The PDK used here is ASAP7 with modified .lib files: the timing, capacitance and power values were changed, while the .lef, .gds and wire RC files are unchanged. All results below are for the modified .lib, and differ from what the original PDK gives.

[src/rtl/aux_input_conditioner.sv]
// Board-input conditioner: 2-FF synchronisers, one debounce FSM per input and a
// four-phase req/ack holder that stretches a resume press for the slow core clock.
module aux_input_conditioner #(
  parameter int DebounceCnt = 1000000,
  parameter int CntBit      = 20,
  parameter int SwtWidth    = 16
) (
  input  logic                clk,
  input  logic                rst_n,
  input  logic                resume_raw,
  input  logic [SwtWidth-1:0] swt_raw,
  input  logic                resume_ack,
  output logic [SwtWidth-1:0] swt_db,
  output logic                swt_chg,
  output logic                resume_db,
  output logic                resume_req,
  output logic [1:0]          dbg_req_state_o,
  output logic [SwtWidth:0]   dbg_settle_o
);

  localparam int              NumIn   = SwtWidth + 1;
  localparam logic [CntBit-1:0] CntLast = CntBit'(DebounceCnt - 1);

  typedef enum logic {
    DB_STABLE = 1'b0,
    DB_SETTLE = 1'b1
  } db_state_e;

  typedef enum logic [1:0] {
    RQ_IDLE         = 2'd0,
    RQ_REQ          = 2'd1,
    RQ_WAIT_ACK_LOW = 2'd2
  } req_state_e;

  // Resume occupies the top bit so the switch bus maps straight through.
  logic [NumIn-1:0]    raw_in;
  logic [NumIn-1:0]    sync_s0_q;
  logic [NumIn-1:0]    sync_s1_q;
  logic                ack_s0_q;
  logic                ack_s1_q;
  logic [NumIn-1:0]    db_val;
  logic [SwtWidth-1:0] db_upd;

  assign raw_in = {resume_raw, swt_raw};

  always_ff @(posedge clk or negedge rst_n) begin
    if (!rst_n) begin
      sync_s0_q <= '0;
      sync_s1_q <= '0;
      ack_s0_q  <= 1'b0;
      ack_s1_q  <= 1'b0;
    end else begin
      sync_s0_q <= raw_in;
      sync_s1_q <= sync_s0_q;
      ack_s0_q  <= resume_ack;
      ack_s1_q  <= ack_s0_q;
    end
  end

  for (genvar gi = 0; gi < NumIn; gi++) begin : g_db
    db_state_e         state_q;
    logic [CntBit-1:0] cnt_q;
    logic              val_q;
    logic              differs;
    logic              accept;

    assign differs = sync_s1_q[gi] ^ val_q;
    assign accept  = (state_q == DB_SETTLE) && differs && (cnt_q == CntLast);

    // cnt_q counts consecutive cycles the synchronised input disagreed with val_q.
    always_ff @(posedge clk or negedge rst_n) begin
      if (!rst_n) begin
        state_q <= DB_STABLE;
        cnt_q   <= '0;
        val_q   <= 1'b0;
      end else begin
        case (state_q)
          DB_STABLE: begin
            if (differs) begin
              state_q <= DB_SETTLE;
              cnt_q   <= CntBit'(1);
            end else begin
              cnt_q   <= '0;
            end
          end
          DB_SETTLE: begin
            if (!differs) begin
              state_q <= DB_STABLE;
              cnt_q   <= '0;
            end else if (cnt_q == CntLast) begin
              val_q   <= sync_s1_q[gi];
              state_q <= DB_STABLE;
              cnt_q   <= '0;
            end else begin
              cnt_q   <= cnt_q + 1'b1;
            end
          end
          default: begin
            state_q <= DB_STABLE;
            cnt_q   <= '0;
          end
        endcase
      end
    end

    assign db_val[gi]       = val_q;
    assign dbg_settle_o[gi] = (state_q == DB_SETTLE);

    if (gi < SwtWidth) begin : g_upd
      assign db_upd[gi] = accept;
    end
  end

  assign swt_db    = db_val[SwtWidth-1:0];
  assign resume_db = db_val[SwtWidth];

  logic swt_chg_q;

  always_ff @(posedge clk or negedge rst_n) begin
    if (!rst_n) begin
      swt_chg_q <= 1'b0;
    end else begin
      swt_chg_q <= |db_upd;
    end
  end

  assign swt_chg = swt_chg_q;

  // Four-phase handshake: resume_req rises on a fresh press and stays high
  // until ack is seen high; a new request is only possible once ack has
  // returned low, so no press is ever half-delivered across the boundary.
  req_state_e req_state_q;
  logic       req_q;
  logic       db_prev_q;
  logic       press;

  assign press = db_val[SwtWidth] & ~db_prev_q;

  always_ff @(posedge clk or negedge rst_n) begin
    if (!rst_n) begin
      req_state_q <= RQ_IDLE;
      req_q       <= 1'b0;
      db_prev_q   <= 1'b0;
    end else begin
      db_prev_q <= db_val[SwtWidth];
      case (req_state_q)
        RQ_IDLE: begin
          if (press) begin
            req_state_q <= RQ_REQ;
            req_q       <= 1'b1;
          end
        end
        RQ_REQ: begin
          if (ack_s1_q) begin
            req_state_q <= RQ_WAIT_ACK_LOW;
            req_q       <= 1'b0;
          end
        end
        RQ_WAIT_ACK_LOW: begin
          if (!ack_s1_q) begin
            req_state_q <= RQ_IDLE;
          end
        end
        default: begin
          req_state_q <= RQ_IDLE;
          req_q       <= 1'b0;
        end
      endcase
    end
  end

  assign resume_req      = req_q;
  assign dbg_req_state_o = req_state_q;

endmodule

[config.mk]
export PLATFORM = asap7
export DESIGN_NAME = aux_input_conditioner
export DESIGN_NICKNAME = d
export VERILOG_FILES = /design/src/rtl/aux_input_conditioner.sv
export SDC_FILE = /design/constraint.sdc
export NUM_CORES = 1
export LEC_CHECK = 0
export BC_NLDM_LIB_FILES = /design/modified/asap7sc7p5t_AO_RVT_FF_nldm_211120.lib /design/modified/asap7sc7p5t_INVBUF_RVT_FF_nldm_220122.lib /design/modified/asap7sc7p5t_OA_RVT_FF_nldm_211120.lib /design/modified/asap7sc7p5t_SIMPLE_RVT_FF_nldm_211120.lib /design/modified/asap7sc7p5t_SEQ_RVT_FF_nldm_220123.lib
export BUFFER_PORTS_ARGS = -buffer_cell BUFx4_ASAP7_75t_R
export CORE_MARGIN = 3
export CORE_UTILIZATION = 30
export CORNER = BC
export CTS_BUF_LIST = BUFx4_ASAP7_75t_R
export DETAILED_ROUTE_END_ITERATION = 16
export PLACE_DENSITY = 0.59
export SYNTH_ARGS = -nofsm -noshare
export SYNTH_HDL_FRONTEND = slang
export SYNTH_SLANG_ARGS = --single-unit
[constraint.sdc]
# times in ps, capacitances in fF
create_clock -name clk -period 360 [get_ports clk]
set_input_delay 36 -clock clk [delete_from_list [all_inputs] [get_ports clk]]
set_output_delay 36 -clock clk [all_outputs]
set_load 5 [all_outputs]
[asap7_excerpts/config.mk]
# Some lines of asap7/config.mk
# A value set with ?= is a default, which the design's own settings replace.
export DONT_USE_CELLS          = *x1p*_ASAP7* *xp*_ASAP7*
export DONT_USE_CELLS          += SDF* ICG*
export IO_PLACER_H             ?= M4
export IO_PLACER_V             ?= M5
export PLACE_DENSITY ?= 0.60
export MIN_ROUTING_LAYER       ?= M2
export MIN_CLK_ROUTING_LAYER   ?= M4
export MAX_ROUTING_LAYER       ?= M7
[asap7_excerpts/tech.lef]
# Some lines of asap7/lef/asap7_tech_1x_201209.lef
LAYER M1
  TYPE ROUTING ;
  DIRECTION VERTICAL ;
  PITCH 0.036 ;
  WIDTH 0.018 ;
END M1
LAYER M2
  TYPE ROUTING ;
  DIRECTION HORIZONTAL ;
  WIDTH 0.018 ;
  PITCH 0.045 0.036 ;
END M2
LAYER M3
  TYPE ROUTING ;
  DIRECTION VERTICAL ;
  PITCH 0.036 ;
  WIDTH 0.018 ;
END M3
LAYER M4
  TYPE ROUTING ;
  DIRECTION HORIZONTAL ;
  PITCH 0.048 ;
  WIDTH 0.024 ;
END M4
LAYER M5
  TYPE ROUTING ;
  DIRECTION VERTICAL ;
  PITCH 0.048 ;
  WIDTH 0.024 ;
END M5
LAYER M6
  TYPE ROUTING ;
  DIRECTION HORIZONTAL ;
  PITCH 0.064 ;
  WIDTH 0.032 ;
END M6
LAYER M7
  TYPE ROUTING ;
  DIRECTION VERTICAL ;
  PITCH 0.064 ;
  WIDTH 0.032 ;
  TYPE ROUTING ;
  DIRECTION VERTICAL ;
END M7
# Some lines of asap7/lef/asap7sc7p5t_28_R_1x_220121a.lef
SITE asap7sc7p5t
  CLASS CORE ;
  SIZE 0.054 BY 0.270 ;
END asap7sc7p5t
[asap7_excerpts/setRC.tcl]
# Some lines of asap7/setRC.tcl
# Resistance in kohm and capacitance in fF, per um of wire. Final timing uses extracted values instead.
set_layer_rc -layer M2 -resistance 4.62311E-02 -capacitance 1.84542E-01
set_layer_rc -layer M3 -resistance 3.63251E-02 -capacitance 1.53955E-01
set_layer_rc -layer M4 -resistance 2.03083E-02 -capacitance 1.89434E-01
set_layer_rc -layer M5 -resistance 1.93005E-02 -capacitance 1.71593E-01
set_layer_rc -layer M6 -resistance 1.18619E-02 -capacitance 1.76146E-01
set_layer_rc -layer M7 -resistance 1.25311E-02 -capacitance 1.47030E-01
set_wire_rc -signal -resistance 3.23151E-02 -capacitance 1.73323E-01
set_wire_rc -clock -resistance 5.13971E-02 -capacitance 1.44549E-01
[asap7_excerpts/modified/cells.lib]
/* modified .lib: these are not the original PDK's values */
/* An excerpt, not the whole library; the values are the modified ones that the flow read. Cells:
   for some kinds of gate, the type with the most total area after synthesis of run 1. Some cells of
   the worst setup path after synthesis of run 1 are included. Delay tables are given for some arcs
   of that path, cut to the rows and columns near its slews and loads. Further tables are examples,
   with their first few index points only. Units and nominal conditions, the same in each file, are
   given once. Other cells, attributes and tables are omitted. */
/* /design/modified/asap7sc7p5t_AO_RVT_FF_nldm_211120.lib (modified) */
library (asap7sc7p5t_AO_RVT_FF_nldm_211120) {
  delay_model : table_lookup;
  capacitive_load_unit (1,ff);
  leakage_power_unit : "1pW";
  time_unit : "1ps";
  voltage_unit : "1V";
  nom_voltage : 0.77;
  lu_table_template (delay_template_7x7_x1) {
    variable_1 : input_net_transition;
    variable_2 : total_output_net_capacitance;
  }
  cell (AOI21x1_ASAP7_75t_R) {
    area : 0.11664;
    leakage_power () {
      value : 47.6676;
    }
    pin (Y) {
      direction : output;
      function : "(!A1 * !B) + (!A2 * !B)";
      max_capacitance : 23.04;
      timing () {
        related_pin : "A1";
        timing_sense : negative_unate;
        timing_type : combinational;
        cell_rise (delay_template_7x7_x1) {
          index_1 ("5, 10");
          index_2 ("0.36, 0.72, 1.44");
          values ( \
            "7.87794, 9.24577, 11.852", \
            "9.11902, 10.6396, 13.2909" \
          );
        }
      }
    }
    pin (A1) {
      direction : input;
      capacitance : 1.48775;
    }
    pin (A2) {
      direction : input;
      capacitance : 1.30772;
    }
    pin (B) {
      direction : input;
      capacitance : 1.48994;
    }
  }
}
/* /design/modified/asap7sc7p5t_INVBUF_RVT_FF_nldm_220122.lib (modified) */
library (asap7sc7p5t_INVBUF_RVT_FF_nldm_211120) {
  lu_table_template (delay_template_7x7_x1) {
    variable_1 : input_net_transition;
    variable_2 : total_output_net_capacitance;
  }
  cell (BUFx2_ASAP7_75t_R) {
    area : 0.0729;
    leakage_power () {
      value : 93.0671;
    }
    pin (Y) {
      direction : output;
      function : "A";
      max_capacitance : 92.16;
      timing () {
        related_pin : "A";
        timing_sense : positive_unate;
        timing_type : combinational;
        cell_rise (delay_template_7x7_x1) {
          index_1 ("5, 10");
          index_2 ("1.44, 2.88, 5.76");
          values ( \
            "17.7095, 20.9012, 26.5607", \
            "19.8375, 23.021, 28.684" \
          );
        }
      }
    }
    pin (A) {
      direction : input;
      capacitance : 0.738614;
    }
  }
  cell (INVx1_ASAP7_75t_R) {
    area : 0.04374;
    leakage_power () {
      value : 30.6592;
    }
    pin (Y) {
      direction : output;
      function : "!A";
      max_capacitance : 46.08;
      timing () {
        related_pin : "A";
        timing_sense : negative_unate;
        timing_type : combinational;
        cell_rise (delay_template_7x7_x1) {
          index_1 ("5, 10");
          index_2 ("0.72, 1.44, 2.88");
          values ( \
            "7.92801, 10.9425, 16.8454", \
            "10.1841, 13.5095, 19.3858" \
          );
        }
      }
    }
    pin (A) {
      direction : input;
      capacitance : 0.772599;
    }
  }
}
/* /design/modified/asap7sc7p5t_OA_RVT_FF_nldm_211120.lib (modified) */
library (asap7sc7p5t_OA_RVT_FF_nldm_211120) {
  lu_table_template (delay_template_7x7_x1) {
    variable_1 : input_net_transition;
    variable_2 : total_output_net_capacitance;
  }
  cell (OAI21x1_ASAP7_75t_R) {
    area : 0.11664;
    leakage_power () {
      value : 56.7763;
    }
    pin (Y) {
      direction : output;
      function : "(!A1 * !A2) + (!B)";
      max_capacitance : 46.08;
      timing () {
        related_pin : "A1";
        timing_sense : negative_unate;
        timing_type : combinational;
        cell_rise (delay_template_7x7_x1) {
          index_1 ("5, 10");
          index_2 ("0.72, 1.44, 2.88");
          values ( \
            "7.85282, 9.82624, 13.6444", \
            "9.40341, 11.3459, 15.1757" \
          );
        }
      }
    }
    pin (A1) {
      direction : input;
      capacitance : 1.22682;
    }
    pin (A2) {
      direction : input;
      capacitance : 1.06813;
    }
    pin (B) {
      direction : input;
      capacitance : 1.3651;
    }
  }
}
/* /design/modified/asap7sc7p5t_SIMPLE_RVT_FF_nldm_211120.lib (modified) */
library (asap7sc7p5t_SIMPLE_RVT_FF_nldm_250407) {
  lu_table_template (delay_template_7x7) {
    variable_1 : input_net_transition;
    variable_2 : total_output_net_capacitance;
  }
  power_lut_template (power_template_7x7) {
    variable_1 : input_transition_time;
    variable_2 : total_output_net_capacitance;
  }
  cell (AND2x2_ASAP7_75t_R) {
    area : 0.08748;
    pin (Y) {
      direction : output;
      function : "(A * B)";
      max_capacitance : 92.16;
      timing () {
        related_pin : "B";
        timing_sense : positive_unate;
        timing_type : combinational;
        cell_rise (delay_template_7x7) {
          index_1 ("10, 20, 40");
          index_2 ("1.44, 2.88");
          values ( \
            "25.932, 29.9828", \
            "30.2519, 34.3006", \
            "35.964, 40.0945" \
          );
        }
      }
    }
    pin (A) {
      direction : input;
      capacitance : 0.644701;
    }
    pin (B) {
      direction : input;
      capacitance : 0.657793;
    }
  }
  cell (AND3x1_ASAP7_75t_R) {
    area : 0.08748;
    cell_leakage_power : 42.5583;
    leakage_power () {
      value : 42.5583;
    }
    pin (Y) {
      direction : output;
      function : "(A * B * C)";
      max_capacitance : 46.08;
      internal_power () {
        related_pin : "C";
        rise_power (power_template_7x7) {
          index_1 ("5, 10");
          index_2 ("0.72, 1.44, 2.88");
          values ( \
            "0.239003, 0.245493, 0.253325", \
            "0.231955, 0.238376, 0.246232" \
          );
        }
      }
    }
    pin (A) {
      direction : input;
      capacitance : 0.744787;
    }
    pin (B) {
      direction : input;
      capacitance : 0.69819;
    }
    pin (C) {
      direction : input;
      capacitance : 0.735775;
    }
  }
  cell (NAND2x1_ASAP7_75t_R) {
    area : 0.08748;
    cell_leakage_power : 51.8462;
    leakage_power () {
      value : 51.8462;
    }
    pin (Y) {
      direction : output;
      function : "(!A) + (!B)";
      max_capacitance : 46.08;
      timing () {
        related_pin : "A";
        timing_sense : negative_unate;
        timing_type : combinational;
        cell_rise (delay_template_7x7) {
          index_1 ("5, 10, 20");
          index_2 ("0.72, 1.44, 2.88");
          values ( \
            "8.22024, 10.3426, 14.4683", \
            "9.95762, 12.0927, 16.2464", \
            "13.032, 15.5724, 19.8898" \
          );
        }
      }
      internal_power () {
        related_pin : "B";
        rise_power (power_template_7x7) {
          index_1 ("5, 10");
          index_2 ("0.72, 1.44");
          values ( \
            "0.217553, 0.237856", \
            "0.198421, 0.216036" \
          );
        }
      }
    }
    pin (A) {
      direction : input;
      capacitance : 1.39188;
    }
    pin (B) {
      direction : input;
      capacitance : 1.39391;
    }
  }
  cell (NOR2x1_ASAP7_75t_R) {
    area : 0.08748;
    cell_leakage_power : 38.5332;
    leakage_power () {
      value : 38.5332;
    }
    pin (Y) {
      direction : output;
      function : "(!A * !B)";
      max_capacitance : 46.08;
      timing () {
        related_pin : "A";
        timing_sense : negative_unate;
        timing_type : combinational;
        cell_rise (delay_template_7x7) {
          index_1 ("5, 10, 20");
          index_2 ("0.72, 1.44");
          values ( \
            "11.0517, 14.1287", \
            "13.0369, 16.2121", \
            "15.5943, 19.3801" \
          );
        }
      }
    }
    pin (A) {
      direction : input;
      capacitance : 1.02407;
    }
    pin (B) {
      direction : input;
      capacitance : 1.03794;
    }
  }
  cell (OR3x1_ASAP7_75t_R) {
    area : 0.08748;
    cell_leakage_power : 48.0524;
    leakage_power () {
      value : 48.0524;
    }
    pin (Y) {
      direction : output;
      function : "(A) + (B) + (C)";
      max_capacitance : 46.08;
    }
    pin (A) {
      direction : input;
      capacitance : 0.928247;
    }
    pin (B) {
      direction : input;
      capacitance : 0.870726;
    }
    pin (C) {
      direction : input;
      capacitance : 0.917701;
    }
  }
  cell (OR5x1_ASAP7_75t_R) {
    area : 0.11664;
    pin (Y) {
      direction : output;
      function : "(A) + (B) + (C) + (D) + (E)";
      max_capacitance : 46.08;
      timing () {
        related_pin : "E";
        timing_sense : positive_unate;
        timing_type : combinational;
        cell_fall (delay_template_7x7) {
          index_1 ("20, 40, 80");
          index_2 ("2.88, 5.76, 11.52");
          values ( \
            "59.8151, 71.8592, 92.7802", \
            "63.22, 75.309, 96.2412", \
            "67.8557, 80.1168, 101.305" \
          );
        }
      }
    }
    pin (A) {
      direction : input;
      capacitance : 0.805623;
    }
    pin (B) {
      direction : input;
      capacitance : 0.741919;
    }
    pin (C) {
      direction : input;
      capacitance : 0.739073;
    }
    pin (D) {
      direction : input;
      capacitance : 0.73965;
    }
    pin (E) {
      direction : input;
      capacitance : 0.797542;
    }
  }
  cell (OR5x2_ASAP7_75t_R) {
    area : 0.13122;
    pin (Y) {
      direction : output;
      function : "(A) + (B) + (C) + (D) + (E)";
      max_capacitance : 92.16;
      timing () {
        related_pin : "E";
        timing_sense : positive_unate;
        timing_type : combinational;
        cell_fall (delay_template_7x7) {
          index_1 ("20, 40");
          index_2 ("5.76, 11.52");
          values ( \
            "71.5328, 84.6566", \
            "75.006, 88.1361" \
          );
        }
      }
    }
    pin (A) {
      direction : input;
      capacitance : 0.805513;
    }
    pin (B) {
      direction : input;
      capacitance : 0.742011;
    }
    pin (C) {
      direction : input;
      capacitance : 0.739187;
    }
    pin (D) {
      direction : input;
      capacitance : 0.739011;
    }
    pin (E) {
      direction : input;
      capacitance : 0.798612;
    }
  }
  cell (TIEHIx1_ASAP7_75t_R) {
    area : 0.04374;
    cell_leakage_power : 0.717822;
    leakage_power () {
      value : 0.717822;
    }
    pin (H) {
      direction : output;
      function : "1";
    }
  }
  cell (XOR2x2_ASAP7_75t_R) {
    area : 0.16038;
    cell_leakage_power : 102.518;
    leakage_power () {
      value : 102.518;
    }
    pin (Y) {
      direction : output;
      function : "(A * !B) + (!A * B)";
      max_capacitance : 92.16;
      timing () {
        related_pin : "B";
        timing_sense : non_unate;
        timing_type : combinational;
        cell_rise (delay_template_7x7) {
          index_1 ("10, 20, 40");
          index_2 ("1.44, 2.88, 5.76");
          values ( \
            "37.8342, 41.7465, 48.4055", \
            "42.2449, 46.1538, 52.8162", \
            "48.8438, 52.7353, 59.389" \
          );
        }
      }
    }
    pin (A) {
      direction : input;
      capacitance : 1.19499;
    }
    pin (B) {
      direction : input;
      capacitance : 1.29809;
    }
  }
}
/* /design/modified/asap7sc7p5t_SEQ_RVT_FF_nldm_220123.lib (modified) */
library (asap7sc7p5t_SEQ_RVT_FF_nldm_220123) {
  lu_table_template (delay_template_7x7) {
    variable_1 : input_net_transition;
    variable_2 : total_output_net_capacitance;
  }
  power_lut_template (passive_power_template_7x1) {
    variable_1 : input_transition_time;
  }
  cell (DFFASRHQNx1_ASAP7_75t_R) {
    area : 0.37908;
    leakage_power () {
      value : 146.817;
    }
    pin (QN) {
      direction : output;
      function : "IQN";
      max_capacitance : 46.08;
      timing () {
        related_pin : "CLK";
        timing_sense : non_unate;
        timing_type : rising_edge;
        cell_fall (delay_template_7x7) {
          index_1 ("5, 10");
          index_2 ("2.88, 5.76");
          values ( \
            "50.4971, 60.9011", \
            "52.1581, 62.5589" \
          );
        }
      }
    }
    pin (CLK) {
      direction : input;
      capacitance : 0.593719;
      internal_power () {
        when : "(!D * !RESETN * !SETN * !QN)";
        rise_power (passive_power_template_7x1) {
          index_1 ("5, 10, 20");
          values ( \
            "0.291015, 0.286804, 0.282726" \
          );
        }
      }
    }
    pin (D) {
      direction : input;
      capacitance : 0.735646;
    }
    pin (RESETN) {
      direction : input;
      capacitance : 0.947433;
    }
    pin (SETN) {
      direction : input;
      capacitance : 1.37406;
    }
    ff (IQN,IQNN) {
      clear : "!SETN";
      clocked_on : "CLK";
      next_state : "!D";
      preset : "!RESETN";
    }
  }
}
# results with the modified .lib
### Use of the excerpt's cells after synthesis of run 1

Instances and area:

| cell type | number | total area (sq um) |
|---|---|---|
| DFFASRHQNx1 | 415 | 157.318 |
| AND3x1 | 293 | 25.632 |
| NAND2x1 | 231 | 20.208 |
| OR3x1 | 130 | 11.372 |
| XOR2x2 | 69 | 11.066 |
| AND2x2 | 78 | 6.823 |
| OAI21x1 | 56 | 6.532 |
| INVx1 | 118 | 5.161 |
| OR5x1 | 39 | 4.549 |
| BUFx2 | 53 | 3.864 |
| NOR2x1 | 41 | 3.587 |
| AOI21x1 | 9 | 1.050 |
| OR5x2 | 3 | 0.394 |
| TIEHIx1 | 1 | 0.044 |
| types not in the excerpt (19) | 272 | 28.154 |
| total | 1808 | 285.753 |

### Slew, load and delay along the worst setup path after synthesis of run 1

No wires, ideal clock.

| launch | value |
|---|---|
| kind | register to register |
| launch clock arrival | 0.0 ps |

Arc by arc:

| cell type | timing arc | transitions | slew at the input (ps) | load (fF) | arc delay (ps) |
|---|---|---|---|---|---|
| DFFASRHQNx1 | CLK to QN | rise to fall | 0.0 | 4.72 | 55.5 |
| OR5x1 | E to Y | fall to fall | 38.4 | 5.63 | 74.5 |
| OR5x1 | D to Y | fall to fall | 50.9 | 3.69 | 68.6 |
| OR5x2 | E to Y | fall to fall | 38.2 | 6.43 | 76.2 |
| OR3x1 | C to Y | fall to fall | 38.9 | 3.04 | 45.7 |
| XOR2x2 | B to Y | fall to rise | 28.8 | 0.66 | 43.0 |
| AND2x2 | B to Y | rise to rise | 10.6 | 0.74 | 24.2 |

| end of the path | value |
|---|---|
| arrival | 387.7 ps |
| data required time | 343.7 ps |
| setup slack | -43.9 ps |

# results with the modified .lib
==> results_tabular.tex, run 1 <==
\begin{tabular}{lr}
\hline
Metric & Value \\
\hline
\multicolumn{2}{l}{\textbf{Clock tree}} \\
\# H-tree levels & 3 \\
Number of buffers on the longest clock path & 3 \\
CTS Buf Count & 69 \\
Clock tree from TritonCTS & built \\
Root Buffer Master & BUFx4\_ASAP7\_75t\_R \\
Sinks on the clock net & 415 \\
Worst-skew pair later-pin latency & 120 ps \\
Clock edge transition at the registers on the reported setup and hold paths & 21 ps \\
\multicolumn{2}{l}{\textbf{Job}} \\
Max Cap Viol & 0 \\
\multicolumn{2}{l}{\textbf{Routing}} \\
Number of search-and-repair iterations in the first detailed-routing pass & 4 \\
Count of vias placed by the detailed router & 18800 \\
Highest Signal Layer & M5 \\
M4 layer wire length in the routed design & 372 um \\
Total detailed-routing wirelength & 5130 um \\
Wire per inst & 1.79 um \\
Wl on M2 & 1990 um \\
DR iter-0 viols & 484 \\
DRC errors left & 0 \\
Post-route antenna net violation count & 0 \\
Amount of wire on M3 after detailed routing & 2610 um \\
Via count normalized by instance count & 6.57 \\
\multicolumn{2}{l}{\textbf{Finish}} \\
Final standard cell utilization of the core & 0.367 \\
Final Net Count & 2549 \\
FF+latch area & 157 um2 \\
Post-Layout Inst Area & 345 um2 \\
Non-filler instance count after layout & 2863 \\
Area of combinational cells with multiple inputs & 120 um2 \\
Synth-to-layout area growth & 20.9\% \\
Fill count & 4401 \\
Fraction of layout instances using a drive strength above 1 & 0.288 \\
N\_diodes & 0 \\
Highest-count cells in the layout ignoring fill and taps & DFFASRHQNx1\_ASAP7\_75t\_R (415), TIEHIx1\_ASAP7\_75t\_R (415), AND3x1\_ASAP7\_75t\_R (293), NAND2x1\_ASAP7\_75t\_R (231), BUFx4\_ASAP7\_75t\_R (156) \\
\multicolumn{2}{l}{\textbf{Critical path}} \\
Peak fanout along the critical path & 3 \\
Startpoint-to-endpoint class of the critical path & reg -> reg \\
Setup crit start kind & flop \\
Required time worst endpoint & 461 ps \\
Data arrival time of the critical path & 457 ps \\
CP Capture Type & flop \\
\multicolumn{2}{l}{\textbf{Power}} \\
Static leakage & 0.129 uW \\
Power consumption & 2390 uW \\
Power density over the cells & 6910 mW/mm2 \\
IR Drop Worst-Case VDD & 1.92 mV \\
\multicolumn{2}{l}{\textbf{Hold path}} \\
Path class of the lowest-slack min-delay path & in -> reg \\
\multicolumn{2}{l}{\textbf{Placed design}} \\
Port Buf Inserts & 57 \\
HPWL reported at the end of detailed placement & 3550 um \\
Placed Cells & 2638 \\
Global placer's final weighted congestion & 0.540 \\
Cell area after placement & 326 um2 \\
\multicolumn{2}{l}{\textbf{STA}} \\
Actual slew at the worst max-slew pin & 177 ps \\
Clock tree skew after final layout & 9.70 ps \\
Maximum clock frequency & 2810 MHz \\
Final-layout worst hold slack & 14.0 ps \\
Final Hold Vio Count & 0 \\
Final Cycle Share & 0.988 \\
Number of slew-limit violations in the final report & 0 \\
Final setup viols & 0 \\
Shortest clock period the worst path allows after layout & 356 ps \\
Unrepaired setup endpoints after global routing & yes \\
Max transition margin & 0.445 \\
\multicolumn{2}{l}{\textbf{Floorplan}} \\
Effective utilization at floorplan & 0.304 \\
Area of the die & 0.00136 mm2 \\
Row cnt & 113 \\
IO Count & 58 \\
Vertical die dimension & 36.9 um \\
Core Area & 941 um2 \\
Die boundary width & 36.9 um \\
\multicolumn{2}{l}{\textbf{Global routing}} \\
Total Routing Usage GR & 0.0451 \\
Via count of the first global-routing pass & 18000 \\
Global-route wire length before repair & 8470 um \\
Total global routing overflow & 0 \\
Maximum number of pins on one net before global-route repair & 60 \\
\multicolumn{2}{l}{\textbf{Synthesis}} \\
Flop and latch count out of synthesis & 415 \\
Post-synth cell types & 33 \\
Synth Warn \# & 1 \\
Sequential area share after synthesis & 0.551 \\
Post-Syn Instances & 1808 \\
Post-Syn Area per Cell & 0.158 um2 \\
Syn Std Cell Area & 286 um2 \\
\multicolumn{2}{l}{\textbf{Outcome}} \\
Outcome & finished clean \\
\hline
\end{tabular}
-- metrics by stage --
step | TNS [ps] | setup slack (ps)
after floorplan | -208 | -34.5
after global placement | 0 | 5.84
after detailed placement | 0 | 4.59
after CTS | 0 | 0.462
after global routing | -0.267 | -0.144
final | 0 | 4.32
-- state kept, by name, indices dropped and copies added, names as in the netlist --
signal,cells
g_db.state_q,17
resume_db,1
sync_s0_q,17
swt_chg,1
dbg_req_state_o,2
db_prev_q,1
g_db.cnt_q,340
g_db.val_q,16
ack_s1_q,1
resume_req,1
sync_s1_q,17
ack_s0_q,1
-- path summary, 6_finish.rpt --
check	from	end	slack, ps	cells after the start
setup reg to reg	g_db[13].cnt_q[4]$_DFF_PN0_	g_db[13].cnt_q[17]$_DFF_PN0_	4	6
min in group asynchronous	rst_n	g_db[4].val_q$_DFFE_PN0P_	17	5
hold / removal	swt_raw[2]	sync_s0_q[2]$_DFF_PN0_	14	6
setup / recovery	g_db[13].cnt_q[4]$_DFF_PN0_	g_db[13].cnt_q[17]$_DFF_PN0_	4	6
hold reg to reg	sync_s0_q[8]$_DFF_PN0_	sync_s1_q[8]$_DFF_PN0_	31	1
max in group asynchronous	rst_n	g_db[1].cnt_q[19]$_DFF_PN0_	246	6
-- per-layer routing --
metal  global-route usage  up-vias
M3                 0.0926      658
M5                 0.0134        0
M1                      -     7218
M4                 0.0133      150
M7                      0        -
M2                  0.100    10800
M6                      0        0
-- timing repair --
item | in CTS | in global routing
setup endpoints to repair | 0 | 13
hold buffers | 96 | 0
setup buffers | 0 | 7
endpoints found under the hold margin | 345 | 0
-- critical path, stage by stage (launching register included) --
cell,delay (ps)
DFFASRHQNx1_ASAP7_75t_R,51
OR5x2_ASAP7_75t_R,62
OR5x1_ASAP7_75t_R,57
OR5x2_ASAP7_75t_R,56
OR3x1_ASAP7_75t_R,43
XOR2x2_ASAP7_75t_R,44
AND2x2_ASAP7_75t_R,24
-- cell type report --
cell class                 instances  share of cell area
sequential                       415               0.455
multi-input combinational       1221               0.347
timing repair buffer             289              0.0729
tie                              415              0.0525
clock buffer                     100              0.0295
tap                              283              0.0239
inverter                         118              0.0149
clock inverter                    22             0.00384
-- power breakdown --
part | internal (uW) | leakage (uW) | switching [uW] | total [uW]
clock network | 510 | 0.00886 | 739 | 1250
registers | 893 | 0.0328 | 17.1 | 910
logic | 66.9 | 0.0877 | 162 | 229
total | 1470 | 0.129 | 918 | 2390
-- cell usage after synthesis --
| cell type | number | area share |
|---|---|---|
| XNOR2x1_ASAP7_75t_R | 1 | 0.00061 |
| OA211x2_ASAP7_75t_R | 4 | 0.0016 |
| XOR2x2_ASAP7_75t_R | 69 | 0.039 |
| AND2x2_ASAP7_75t_R | 78 | 0.024 |
| AND5x1_ASAP7_75t_R | 7 | 0.0029 |
| NOR3x1_ASAP7_75t_R | 3 | 0.0017 |
| AO22x1_ASAP7_75t_R | 1 | 0.00046 |
| OAI22x1_ASAP7_75t_R | 2 | 0.0010 |
| OR2x4_ASAP7_75t_R | 3 | 0.0012 |
| INVx1_ASAP7_75t_R | 118 | 0.018 |
| NAND2x1_ASAP7_75t_R | 231 | 0.071 |
| AOI21x1_ASAP7_75t_R | 9 | 0.0037 |
| XNOR2x2_ASAP7_75t_R | 13 | 0.0073 |
| OR4x1_ASAP7_75t_R | 59 | 0.021 |
| AND3x1_ASAP7_75t_R | 293 | 0.090 |
| AND4x1_ASAP7_75t_R | 33 | 0.012 |
| AO21x1_ASAP7_75t_R | 2 | 0.00061 |
| AO221x1_ASAP7_75t_R | 1 | 0.00051 |
| OR5x1_ASAP7_75t_R | 39 | 0.016 |
| OR4x2_ASAP7_75t_R | 3 | 0.0012 |
| OR3x4_ASAP7_75t_R | 4 | 0.0018 |
| BUFx2_ASAP7_75t_R | 53 | 0.014 |
| OR5x2_ASAP7_75t_R | 3 | 0.0014 |
| AO32x1_ASAP7_75t_R | 1 | 0.00041 |
| OA21x2_ASAP7_75t_R | 34 | 0.012 |
| OR2x2_ASAP7_75t_R | 96 | 0.029 |
| OAI21x1_ASAP7_75t_R | 56 | 0.023 |
| TIEHIx1_ASAP7_75t_R | 1 | 0.00015 |
| OR3x1_ASAP7_75t_R | 130 | 0.040 |
| NAND3x1_ASAP7_75t_R | 4 | 0.0022 |
| NOR2x1_ASAP7_75t_R | 41 | 0.013 |
| DFFASRHQNx1_ASAP7_75t_R | 415 | 0.55 |
| AND2x4_ASAP7_75t_R | 1 | 0.00051 |
-- cells by family (layout without fill, tap and decap cells) --
kind of cell | after synthesis | after routing | share of synthesized area
other cells | 1 | 415 | 0.000153
xor+xnor | 83 | 83 | 0.0466
compound gates | 110 | 110 | 0.0433
simple gates | 1028 | 1028 | 0.328
buf+inv | 171 | 529 | 0.0316
flops | 415 | 415 | 0.551
No activity file was read; power rests on OpenSTA's default activity.
==> inputs of run 2 (changes only) <==
--- a/config.mk
+++ b/config.mk
@@ -6,12 +6,12 @@
 export NUM_CORES = 1
 export LEC_CHECK = 0
 export BC_NLDM_LIB_FILES = /design/modified/asap7sc7p5t_AO_RVT_FF_nldm_211120.lib /design/modified/asap7sc7p5t_INVBUF_RVT_FF_nldm_220122.lib /design/modified/asap7sc7p5t_OA_RVT_FF_nldm_211120.lib /design/modified/asap7sc7p5t_SIMPLE_RVT_FF_nldm_211120.lib /design/modified/asap7sc7p5t_SEQ_RVT_FF_nldm_220123.lib
-export BUFFER_PORTS_ARGS = -buffer_cell BUFx4_ASAP7_75t_R
 export CORE_MARGIN = 3
 export CORE_UTILIZATION = 30
 export CORNER = BC
 export CTS_BUF_LIST = BUFx4_ASAP7_75t_R
 export DETAILED_ROUTE_END_ITERATION = 16
+export DONT_BUFFER_PORTS = 1
 export PLACE_DENSITY = 0.59
 export SYNTH_ARGS = -nofsm -noshare
 export SYNTH_HDL_FRONTEND = slang
# results with the modified .lib
==> results_tabular.tex, run 2 (synthesis gave the netlist of run 1 again) <==
\begin{tabular}{lr}
\hline
Metric & Value \\
\hline
\multicolumn{2}{l}{\textbf{STA}} \\
Final-layout worst hold slack & 12.6 ps (-1.35 ps) \\
Final Cycle Share & 0.999 (+0.0114) \\
Clock tree skew after final layout & 8.88 ps (-0.823 ps) \\
Actual slew at the worst max-slew pin & 358 ps (+181 ps) \\
Final setup viols & 0 (unchanged) \\
Shortest clock period the worst path allows after layout & 360 ps (+4.11 ps) \\
Final Hold Vio Count & 0 (unchanged) \\
Maximum clock frequency & 2780 MHz (-1.1\%) \\
Number of slew-limit violations in the final report & 40 (+40) \\
Unrepaired setup endpoints after global routing & yes \\
Max transition margin & -0.120 (-0.566) \\
\multicolumn{2}{l}{\textbf{Routing}} \\
Total detailed-routing wirelength & 5120 um (-0.25\%) \\
Via count normalized by instance count & 6.59 (+0.30\%) \\
Amount of wire on M3 after detailed routing & 2530 um (-3.3\%) \\
Number of search-and-repair iterations in the first detailed-routing pass & 4 (unchanged) \\
DRC errors left & 0 (unchanged) \\
Count of vias placed by the detailed router & 18500 (-1.5\%) \\
Wire per inst & 1.82 um (+1.5\%) \\
DR iter-0 viols & 339 (-30\%) \\
Wl on M2 & 2030 um (+1.8\%) \\
M4 layer wire length in the routed design & 381 um (+2.4\%) \\
Post-route antenna net violation count & 0 (unchanged) \\
\multicolumn{2}{l}{\textbf{Clock tree}} \\
Sinks on the clock net & 415 (unchanged) \\
Number of buffers on the longest clock path & 3 (unchanged) \\
\# H-tree levels & 3 (unchanged) \\
Worst-skew pair later-pin latency & 118 ps (-2 ps) \\
Clock tree from TritonCTS & built \\
CTS resizes & 0 \\
Root Buffer Master & BUFx4\_ASAP7\_75t\_R \\
Clock edge transition at the registers on the reported setup and hold paths & 22 ps (+2 ps) \\
CTS Buf Count & 69 (unchanged) \\
\multicolumn{2}{l}{\textbf{Floorplan}} \\
Row cnt & 113 (unchanged) \\
Core Area & 941 um2 (unchanged) \\
Effective utilization at floorplan & 0.304 (unchanged) \\
IO Count & 58 (unchanged) \\
Area of the die & 0.00136 mm2 (unchanged) \\
Die boundary width & 36.9 um (unchanged) \\
Vertical die dimension & 36.9 um (unchanged) \\
\multicolumn{2}{l}{\textbf{Outcome}} \\
Failing checks & max-slew violations \\
Outcome & finished, violations left \\
\multicolumn{2}{l}{\textbf{Critical path}} \\
Register-to-register path setup slack & 0.2 ps (-4 ps) \\
Startpoint-to-endpoint class of the critical path & reg -> reg \\
Data arrival time of the critical path & 468 ps (+11 ps) \\
Cell count of the worst reg-to-reg path & 6 (unchanged) \\
Required time worst endpoint & 468 ps (+7 ps) \\
CP Capture Type & flop \\
Setup crit start kind & flop \\
R2R Path End & g\_db[14].cnt\_q[19]\$\_DFF\_PN0\_ \\
Peak fanout along the critical path & 5 (+2) \\
FF-to-FF Start & g\_db[14].cnt\_q[4]\$\_DFF\_PN0\_ \\
\multicolumn{2}{l}{\textbf{Placed design}} \\
Global placer's final weighted congestion & 0.547 (+1.4\%) \\
Port Buf Inserts & 0 (-100\%) \\
Placed Cells & 2570 (-2.6\%) \\
HPWL reported at the end of detailed placement & 3400 um (-4.3\%) \\
\multicolumn{2}{l}{\textbf{Finish}} \\
Synth-to-layout area growth & 19.0\% \\
Most flop-heavy register & g\_db.cnt\_q \\
Fraction of layout instances using a drive strength above 1 & 0.273 (-0.0149) \\
Final standard cell utilization of the core & 0.361 (-0.00580) \\
Final Net Count & 2510 (-1.5\%) \\
Non-filler instance count after layout & 2813 (-1.7\%) \\
Number of flip-flops under the largest register name & 340 (unchanged) \\
Highest-count cells in the layout ignoring fill and taps & DFFASRHQNx1\_ASAP7\_75t\_R (415), TIEHIx1\_ASAP7\_75t\_R (415), AND3x1\_ASAP7\_75t\_R (293), NAND2x1\_ASAP7\_75t\_R (231), BUFx2\_ASAP7\_75t\_R (131) \\
N\_diodes & 0 (unchanged) \\
Fill count & 4438 (+0.84\%) \\
\multicolumn{2}{l}{\textbf{Global routing}} \\
Global-route wire length before repair & 8470 um (about the same) \\
Via count of the first global-routing pass & 17800 (-0.76\%) \\
Total Routing Usage GR & 0.0451 (+0.0000465) \\
Total global routing overflow & 0 (unchanged) \\
Maximum number of pins on one net before global-route repair & 135 (+130\%) \\
\multicolumn{2}{l}{\textbf{Hold path}} \\
Path class of the lowest-slack min-delay path & in -> async \\
\multicolumn{2}{l}{\textbf{Power}} \\
Power density over the cells & 6810 mW/mm2 (-1.5\%) \\
Static leakage & 0.123 uW (-4.8\%) \\
IR Drop Worst-Case VDD & 2.09 mV (+9.3\%) \\
Power consumption & 2320 uW (-3.0\%) \\
\multicolumn{2}{l}{\textbf{Job}} \\
Max Cap Viol & 0 (unchanged) \\
\hline
\end{tabular}
[run 2: cell count changes in the layout (fill, tap and decap cells not counted), sizes merged]
cell and change:
BUF -51, INV +1
[run 2: report_power, final]
part	switching (uW)	total (uW)	internal, uW
clock	729	1180	452
sequential	17.7	911	893
combinational	161	224	63.5
[run 2: how the worst max path moves through the flow]
stage                                      startpoint                            to
final                     g_db[14].cnt_q[4]$_DFF_PN0_  g_db[14].cnt_q[19]$_DFF_PN0_
after detailed placement   g_db[6].cnt_q[4]$_DFF_PN0_   g_db[6].cnt_q[19]$_DFF_PN0_
after CTS                  g_db[6].cnt_q[4]$_DFF_PN0_   g_db[6].cnt_q[19]$_DFF_PN0_
after global routing      g_db[14].cnt_q[4]$_DFF_PN0_  g_db[14].cnt_q[19]$_DFF_PN0_
after global placement     g_db[6].cnt_q[4]$_DFF_PN0_   g_db[6].cnt_q[19]$_DFF_PN0_
after floorplan           g_db[13].cnt_q[1]$_DFF_PN0_  g_db[13].cnt_q[17]$_DFF_PN0_
[run 2: stage by stage]
stage                     cell area (um2)  setup TNS (ps)  setup WS, ps
after floorplan                       304            -208         -34.5
after global placement                320               0          8.20
after CTS                             340               0          1.22
after detailed placement              320               0          7.69
after global routing                  340           -6.28         -3.53
final                                 340               0         0.211
[run 2: metal layers]
metal  GRT usage  share of wire
M6             0              0
M5        0.0146          0.035
M4        0.0145          0.074
M3        0.0909           0.49
M2         0.100           0.40
M7             0              0
[run 2: cell type report]
cell class                 instances  area [um2]  area share
sequential                       415         157       0.463
multi-input combinational       1221         120       0.352
timing repair buffer             250        21.1      0.0620
tie                              415        18.2      0.0534
clock buffer                      88        8.98      0.0264
tap                              283        8.25      0.0243
inverter                         118        5.16      0.0152
clock inverter                    23        1.36     0.00399
[run 2: repair_timing]
item                                   4_1_cts  5_1_grt
endpoints found under the hold margin      188        0
setup buffers                                0        1
hold buffers                               131        0
setup endpoints to repair                    0        3
[run 2: worst max-delay path: stages, from the launching register on]
cell	delay (ps)
DFFASRHQNx1_ASAP7_75t_R	51
OR5x2_ASAP7_75t_R	62
OR5x2_ASAP7_75t_R	61
OR4x2_ASAP7_75t_R	58
OR5x1_ASAP7_75t_R	59
XNOR2x1_ASAP7_75t_R	33
AND2x4_ASAP7_75t_R	27
==> inputs of run 3 (changes only) <==
--- a/config.mk
+++ b/config.mk
@@ -6,6 +6,7 @@
 export NUM_CORES = 1
 export LEC_CHECK = 0
 export BC_NLDM_LIB_FILES = /design/modified/asap7sc7p5t_AO_RVT_FF_nldm_211120.lib /design/modified/asap7sc7p5t_INVBUF_RVT_FF_nldm_220122.lib /design/modified/asap7sc7p5t_OA_RVT_FF_nldm_211120.lib /design/modified/asap7sc7p5t_SIMPLE_RVT_FF_nldm_211120.lib /design/modified/asap7sc7p5t_SEQ_RVT_FF_nldm_220123.lib
+export CAP_MARGIN = 10
 export CORE_MARGIN = 3
 export CORE_UTILIZATION = 30
 export CORNER = BC
@@ -13,6 +14,7 @@
 export DETAILED_ROUTE_END_ITERATION = 16
 export DONT_BUFFER_PORTS = 1
 export PLACE_DENSITY = 0.59
+export REMOVE_ABC_BUFFERS = 1
 export SYNTH_ARGS = -nofsm -noshare
 export SYNTH_HDL_FRONTEND = slang
 export SYNTH_SLANG_ARGS = --single-unit
# results with the modified .lib
==> results_tabular.tex, run 3 (synthesis gave the netlist of run 1 again) <==
\begin{tabular}{lr}
\hline
Metric & Value \\
\hline
\multicolumn{2}{l}{\textbf{Floorplan}} \\
IO Count & 58 (unchanged) \\
Effective utilization at floorplan & 0.304 (unchanged) \\
Core Area & 941 um2 (unchanged) \\
Area of the die & 0.00136 mm2 (unchanged) \\
Die boundary width & 36.9 um (unchanged) \\
Row cnt & 113 (unchanged) \\
Vertical die dimension & 36.9 um (unchanged) \\
\multicolumn{2}{l}{\textbf{Clock tree}} \\
\# H-tree levels & 3 (unchanged) \\
Clock edge transition at the registers on the reported setup and hold paths & 22 ps (about the same) \\
Worst-skew pair later-pin latency & 121 ps (+3 ps) \\
CTS Buf Count & 70 (+1.4\%) \\
Number of buffers on the longest clock path & 3 (unchanged) \\
Clock tree from TritonCTS & built \\
Root Buffer Master & BUFx4\_ASAP7\_75t\_R \\
Sinks on the clock net & 415 (unchanged) \\
\multicolumn{2}{l}{\textbf{Global routing}} \\
Via count of the first global-routing pass & 18100 (+1.3\%) \\
Maximum number of pins on one net before global-route repair & 150 (+11\%) \\
Total global routing overflow & 0 (unchanged) \\
Global-route wire length before repair & 8530 um (+0.63\%) \\
Total Routing Usage GR & 0.0455 (+0.000361) \\
\multicolumn{2}{l}{\textbf{Critical path}} \\
Data arrival time of the critical path & 499 ps (+31 ps) \\
Register-to-register path setup slack & 5 ps (+5 ps) \\
Cell count of the worst reg-to-reg path & 7 (+1) \\
Required time worst endpoint & 504 ps (+35 ps) \\
CP Capture Type & async pin \\
Setup crit start kind & primary input \\
R2R Path End & g\_db[0].cnt\_q[19]\$\_DFF\_PN0\_ \\
Startpoint-to-endpoint class of the critical path & in -> async \\
FF-to-FF Start & g\_db[0].cnt\_q[3]\$\_DFF\_PN0\_ \\
Peak fanout along the critical path & 119 (+114) \\
\multicolumn{2}{l}{\textbf{Hold path}} \\
Path class of the lowest-slack min-delay path & in -> reg \\
Worst Hold Launch & swt\_raw[11] \\
Worst hold path stage count & 7 \\
Hold path endpoint & sync\_s0\_q[11]\$\_DFF\_PN0\_ \\
\multicolumn{2}{l}{\textbf{Routing}} \\
Total detailed-routing wirelength & 5160 um (+0.80\%) \\
Wire per inst & 1.83 um (+0.37\%) \\
DRC errors left & 0 (unchanged) \\
DR iter-0 viols & 503 (+48\%) \\
Post-route antenna net violation count & 0 (unchanged) \\
Count of vias placed by the detailed router & 18600 (+0.32\%) \\
Via count normalized by instance count & 6.58 (-0.11\%) \\
Number of search-and-repair iterations in the first detailed-routing pass & 4 (unchanged) \\
\multicolumn{2}{l}{\textbf{Finish}} \\
Number of flip-flops under the largest register name & 340 (unchanged) \\
Highest-count cells in the layout ignoring fill and taps & DFFASRHQNx1\_ASAP7\_75t\_R (415), TIEHIx1\_ASAP7\_75t\_R (415), AND3x1\_ASAP7\_75t\_R (293), NAND2x1\_ASAP7\_75t\_R (231) \\
Fraction of layout instances using a drive strength above 1 & 0.268 (-0.00522) \\
N\_diodes & 0 (unchanged) \\
Most flop-heavy register & g\_db.cnt\_q \\
Fill count & 4322 (-2.6\%) \\
Synth-to-layout area growth & 19.4\% \\
Non-filler instance count after layout & 2825 (+0.43\%) \\
Area of combinational cells with multiple inputs & 119 um2 (-0.22\%) \\
Final Net Count & 2509 (-0.040\%) \\
FF+latch area & 157 um2 (unchanged) \\
\multicolumn{2}{l}{\textbf{STA}} \\
Final Hold Vio Count & 0 (unchanged) \\
Shortest clock period the worst path allows after layout & 355 ps (-4.47 ps) \\
Actual slew at the worst max-slew pin & 423 ps (+64.7 ps) \\
Final Cycle Share & 0.987 (-0.0124) \\
Number of slew-limit violations in the final report & 79 (+98\%) \\
Clock tree skew after final layout & 11.3 ps (+2.44 ps) \\
Unrepaired setup endpoints after global routing & yes \\
Max transition margin & -0.322 (-0.202) \\
Final setup viols & 0 (unchanged) \\
Slack of the critical path & 4.68 ps (+4.47 ps) \\
Maximum clock frequency & 2810 MHz (+1.3\%) \\
\multicolumn{2}{l}{\textbf{Power}} \\
IR Drop Worst-Case VDD & 2.13 mV (+1.5\%) \\
Static leakage & 0.123 uW (+0.26\%) \\
Power density over the cells & 7090 mW/mm2 (+4.1\%) \\
\multicolumn{2}{l}{\textbf{Placed design}} \\
Port Buf Inserts & 0 (unchanged) \\
HPWL reported at the end of detailed placement & 3400 um (about the same) \\
Global placer's final weighted congestion & 0.551 (+0.60\%) \\
Worst Setup Slack post-DPL & 1.87 ps (-5.82 ps) \\
Placed Cells & 2567 (-0.12\%) \\
\multicolumn{2}{l}{\textbf{Job}} \\
Max Cap Viol & 0 (unchanged) \\
\multicolumn{2}{l}{\textbf{Outcome}} \\
Failing checks & max-slew violations \\
Outcome & finished, violations left \\
\hline
\end{tabular}
==> run 3: worst max-delay path by stage <==
| stage | from | to | slack, ps | cells past startpoint |
|---|---|---|---|---|
| after global routing | g_db[14].cnt_q[1]$_DFF_PN0_ | g_db[14].cnt_q[19]$_DFF_PN0_ | -2 | 6 |
| after detailed placement | g_db[14].cnt_q[1]$_DFF_PN0_ | g_db[14].cnt_q[19]$_DFF_PN0_ | 2 | 6 |
| after global placement | g_db[14].cnt_q[0]$_DFF_PN0_ | g_db[14].cnt_q[19]$_DFF_PN0_ | 4 | 6 |
| after floorplan | g_db[13].cnt_q[0]$_DFF_PN0_ | g_db[13].cnt_q[17]$_DFF_PN0_ | -44 | 6 |
| final | rst_n | g_db[14].val_q$_DFFE_PN0P_ | 5 | 8 |
| after CTS | g_db[14].cnt_q[1]$_DFF_PN0_ | g_db[14].cnt_q[19]$_DFF_PN0_ | 3 | 6 |
==> run 3: area by class of cell <==
type,count,share of cell area
clock inverter,23,0.00423
timing repair buffer,248,0.0616
clock buffer,102,0.0305
inverter,118,0.0151
tap,283,0.0242
multi-input combinational,1221,0.350
tie,415,0.0532
sequential,415,0.461
==> run 3: where the power goes <==
part | internal [uW] | switching [uW] | leakage [uW]
logic | 64.2 | 161 | 0.0815
clock network | 523 | 760 | 0.00912
registers | 893 | 17.9 | 0.0328
total | 1480 | 939 | 0.123
==> run 3: routing by layer <==
layer | wire length, um | part of all wire | global-route usage
M6 | 0 | 0 | 0
M7 | 0 | 0 | 0
M5 | 168 | 0.033 | 0.0143
M3 | 2570 | 0.50 | 0.0938
M2 | 2040 | 0.40 | 0.0988
M4 | 374 | 0.073 | 0.0146
==> run 3: repair_timing <==
item | 4_1_cts | 5_1_grt
setup endpoints to repair | 1 | 6
hold endpoints to repair | 314 | 0
setup buffers | 0 | 1
hold buffers | 132 | 0
pin swaps | 1 | 3
==> run 3: per-stage QoR <==
step	hold slack [ps]	cell area [um2]	setup TNS (ps)	power, uW	util
2_1_floorplan	17.7	300	-491	1070	-
3_3_place_gp	25.4	319	0	1130	0.339
3_5_place_dp	25.3	319	0	1130	0.339
4_1_cts	6.46	341	0	2460	0.363
5_1_grt	6.62	341	-1.80	2540	0.363
6_report	20.8	341	0	2420	0.363
==> run 3: critical path, stage by stage <==
cell                delay (ps)
BUFx2_ASAP7_75t_R           14
BUFx2_ASAP7_75t_R           18
BUFx2_ASAP7_75t_R           19
BUFx8_ASAP7_75t_R           23
BUFx2_ASAP7_75t_R           28
BUFx8_ASAP7_75t_R           48
BUFx24_ASAP7_75t_R          52
BUFx24_ASAP7_75t_R          74
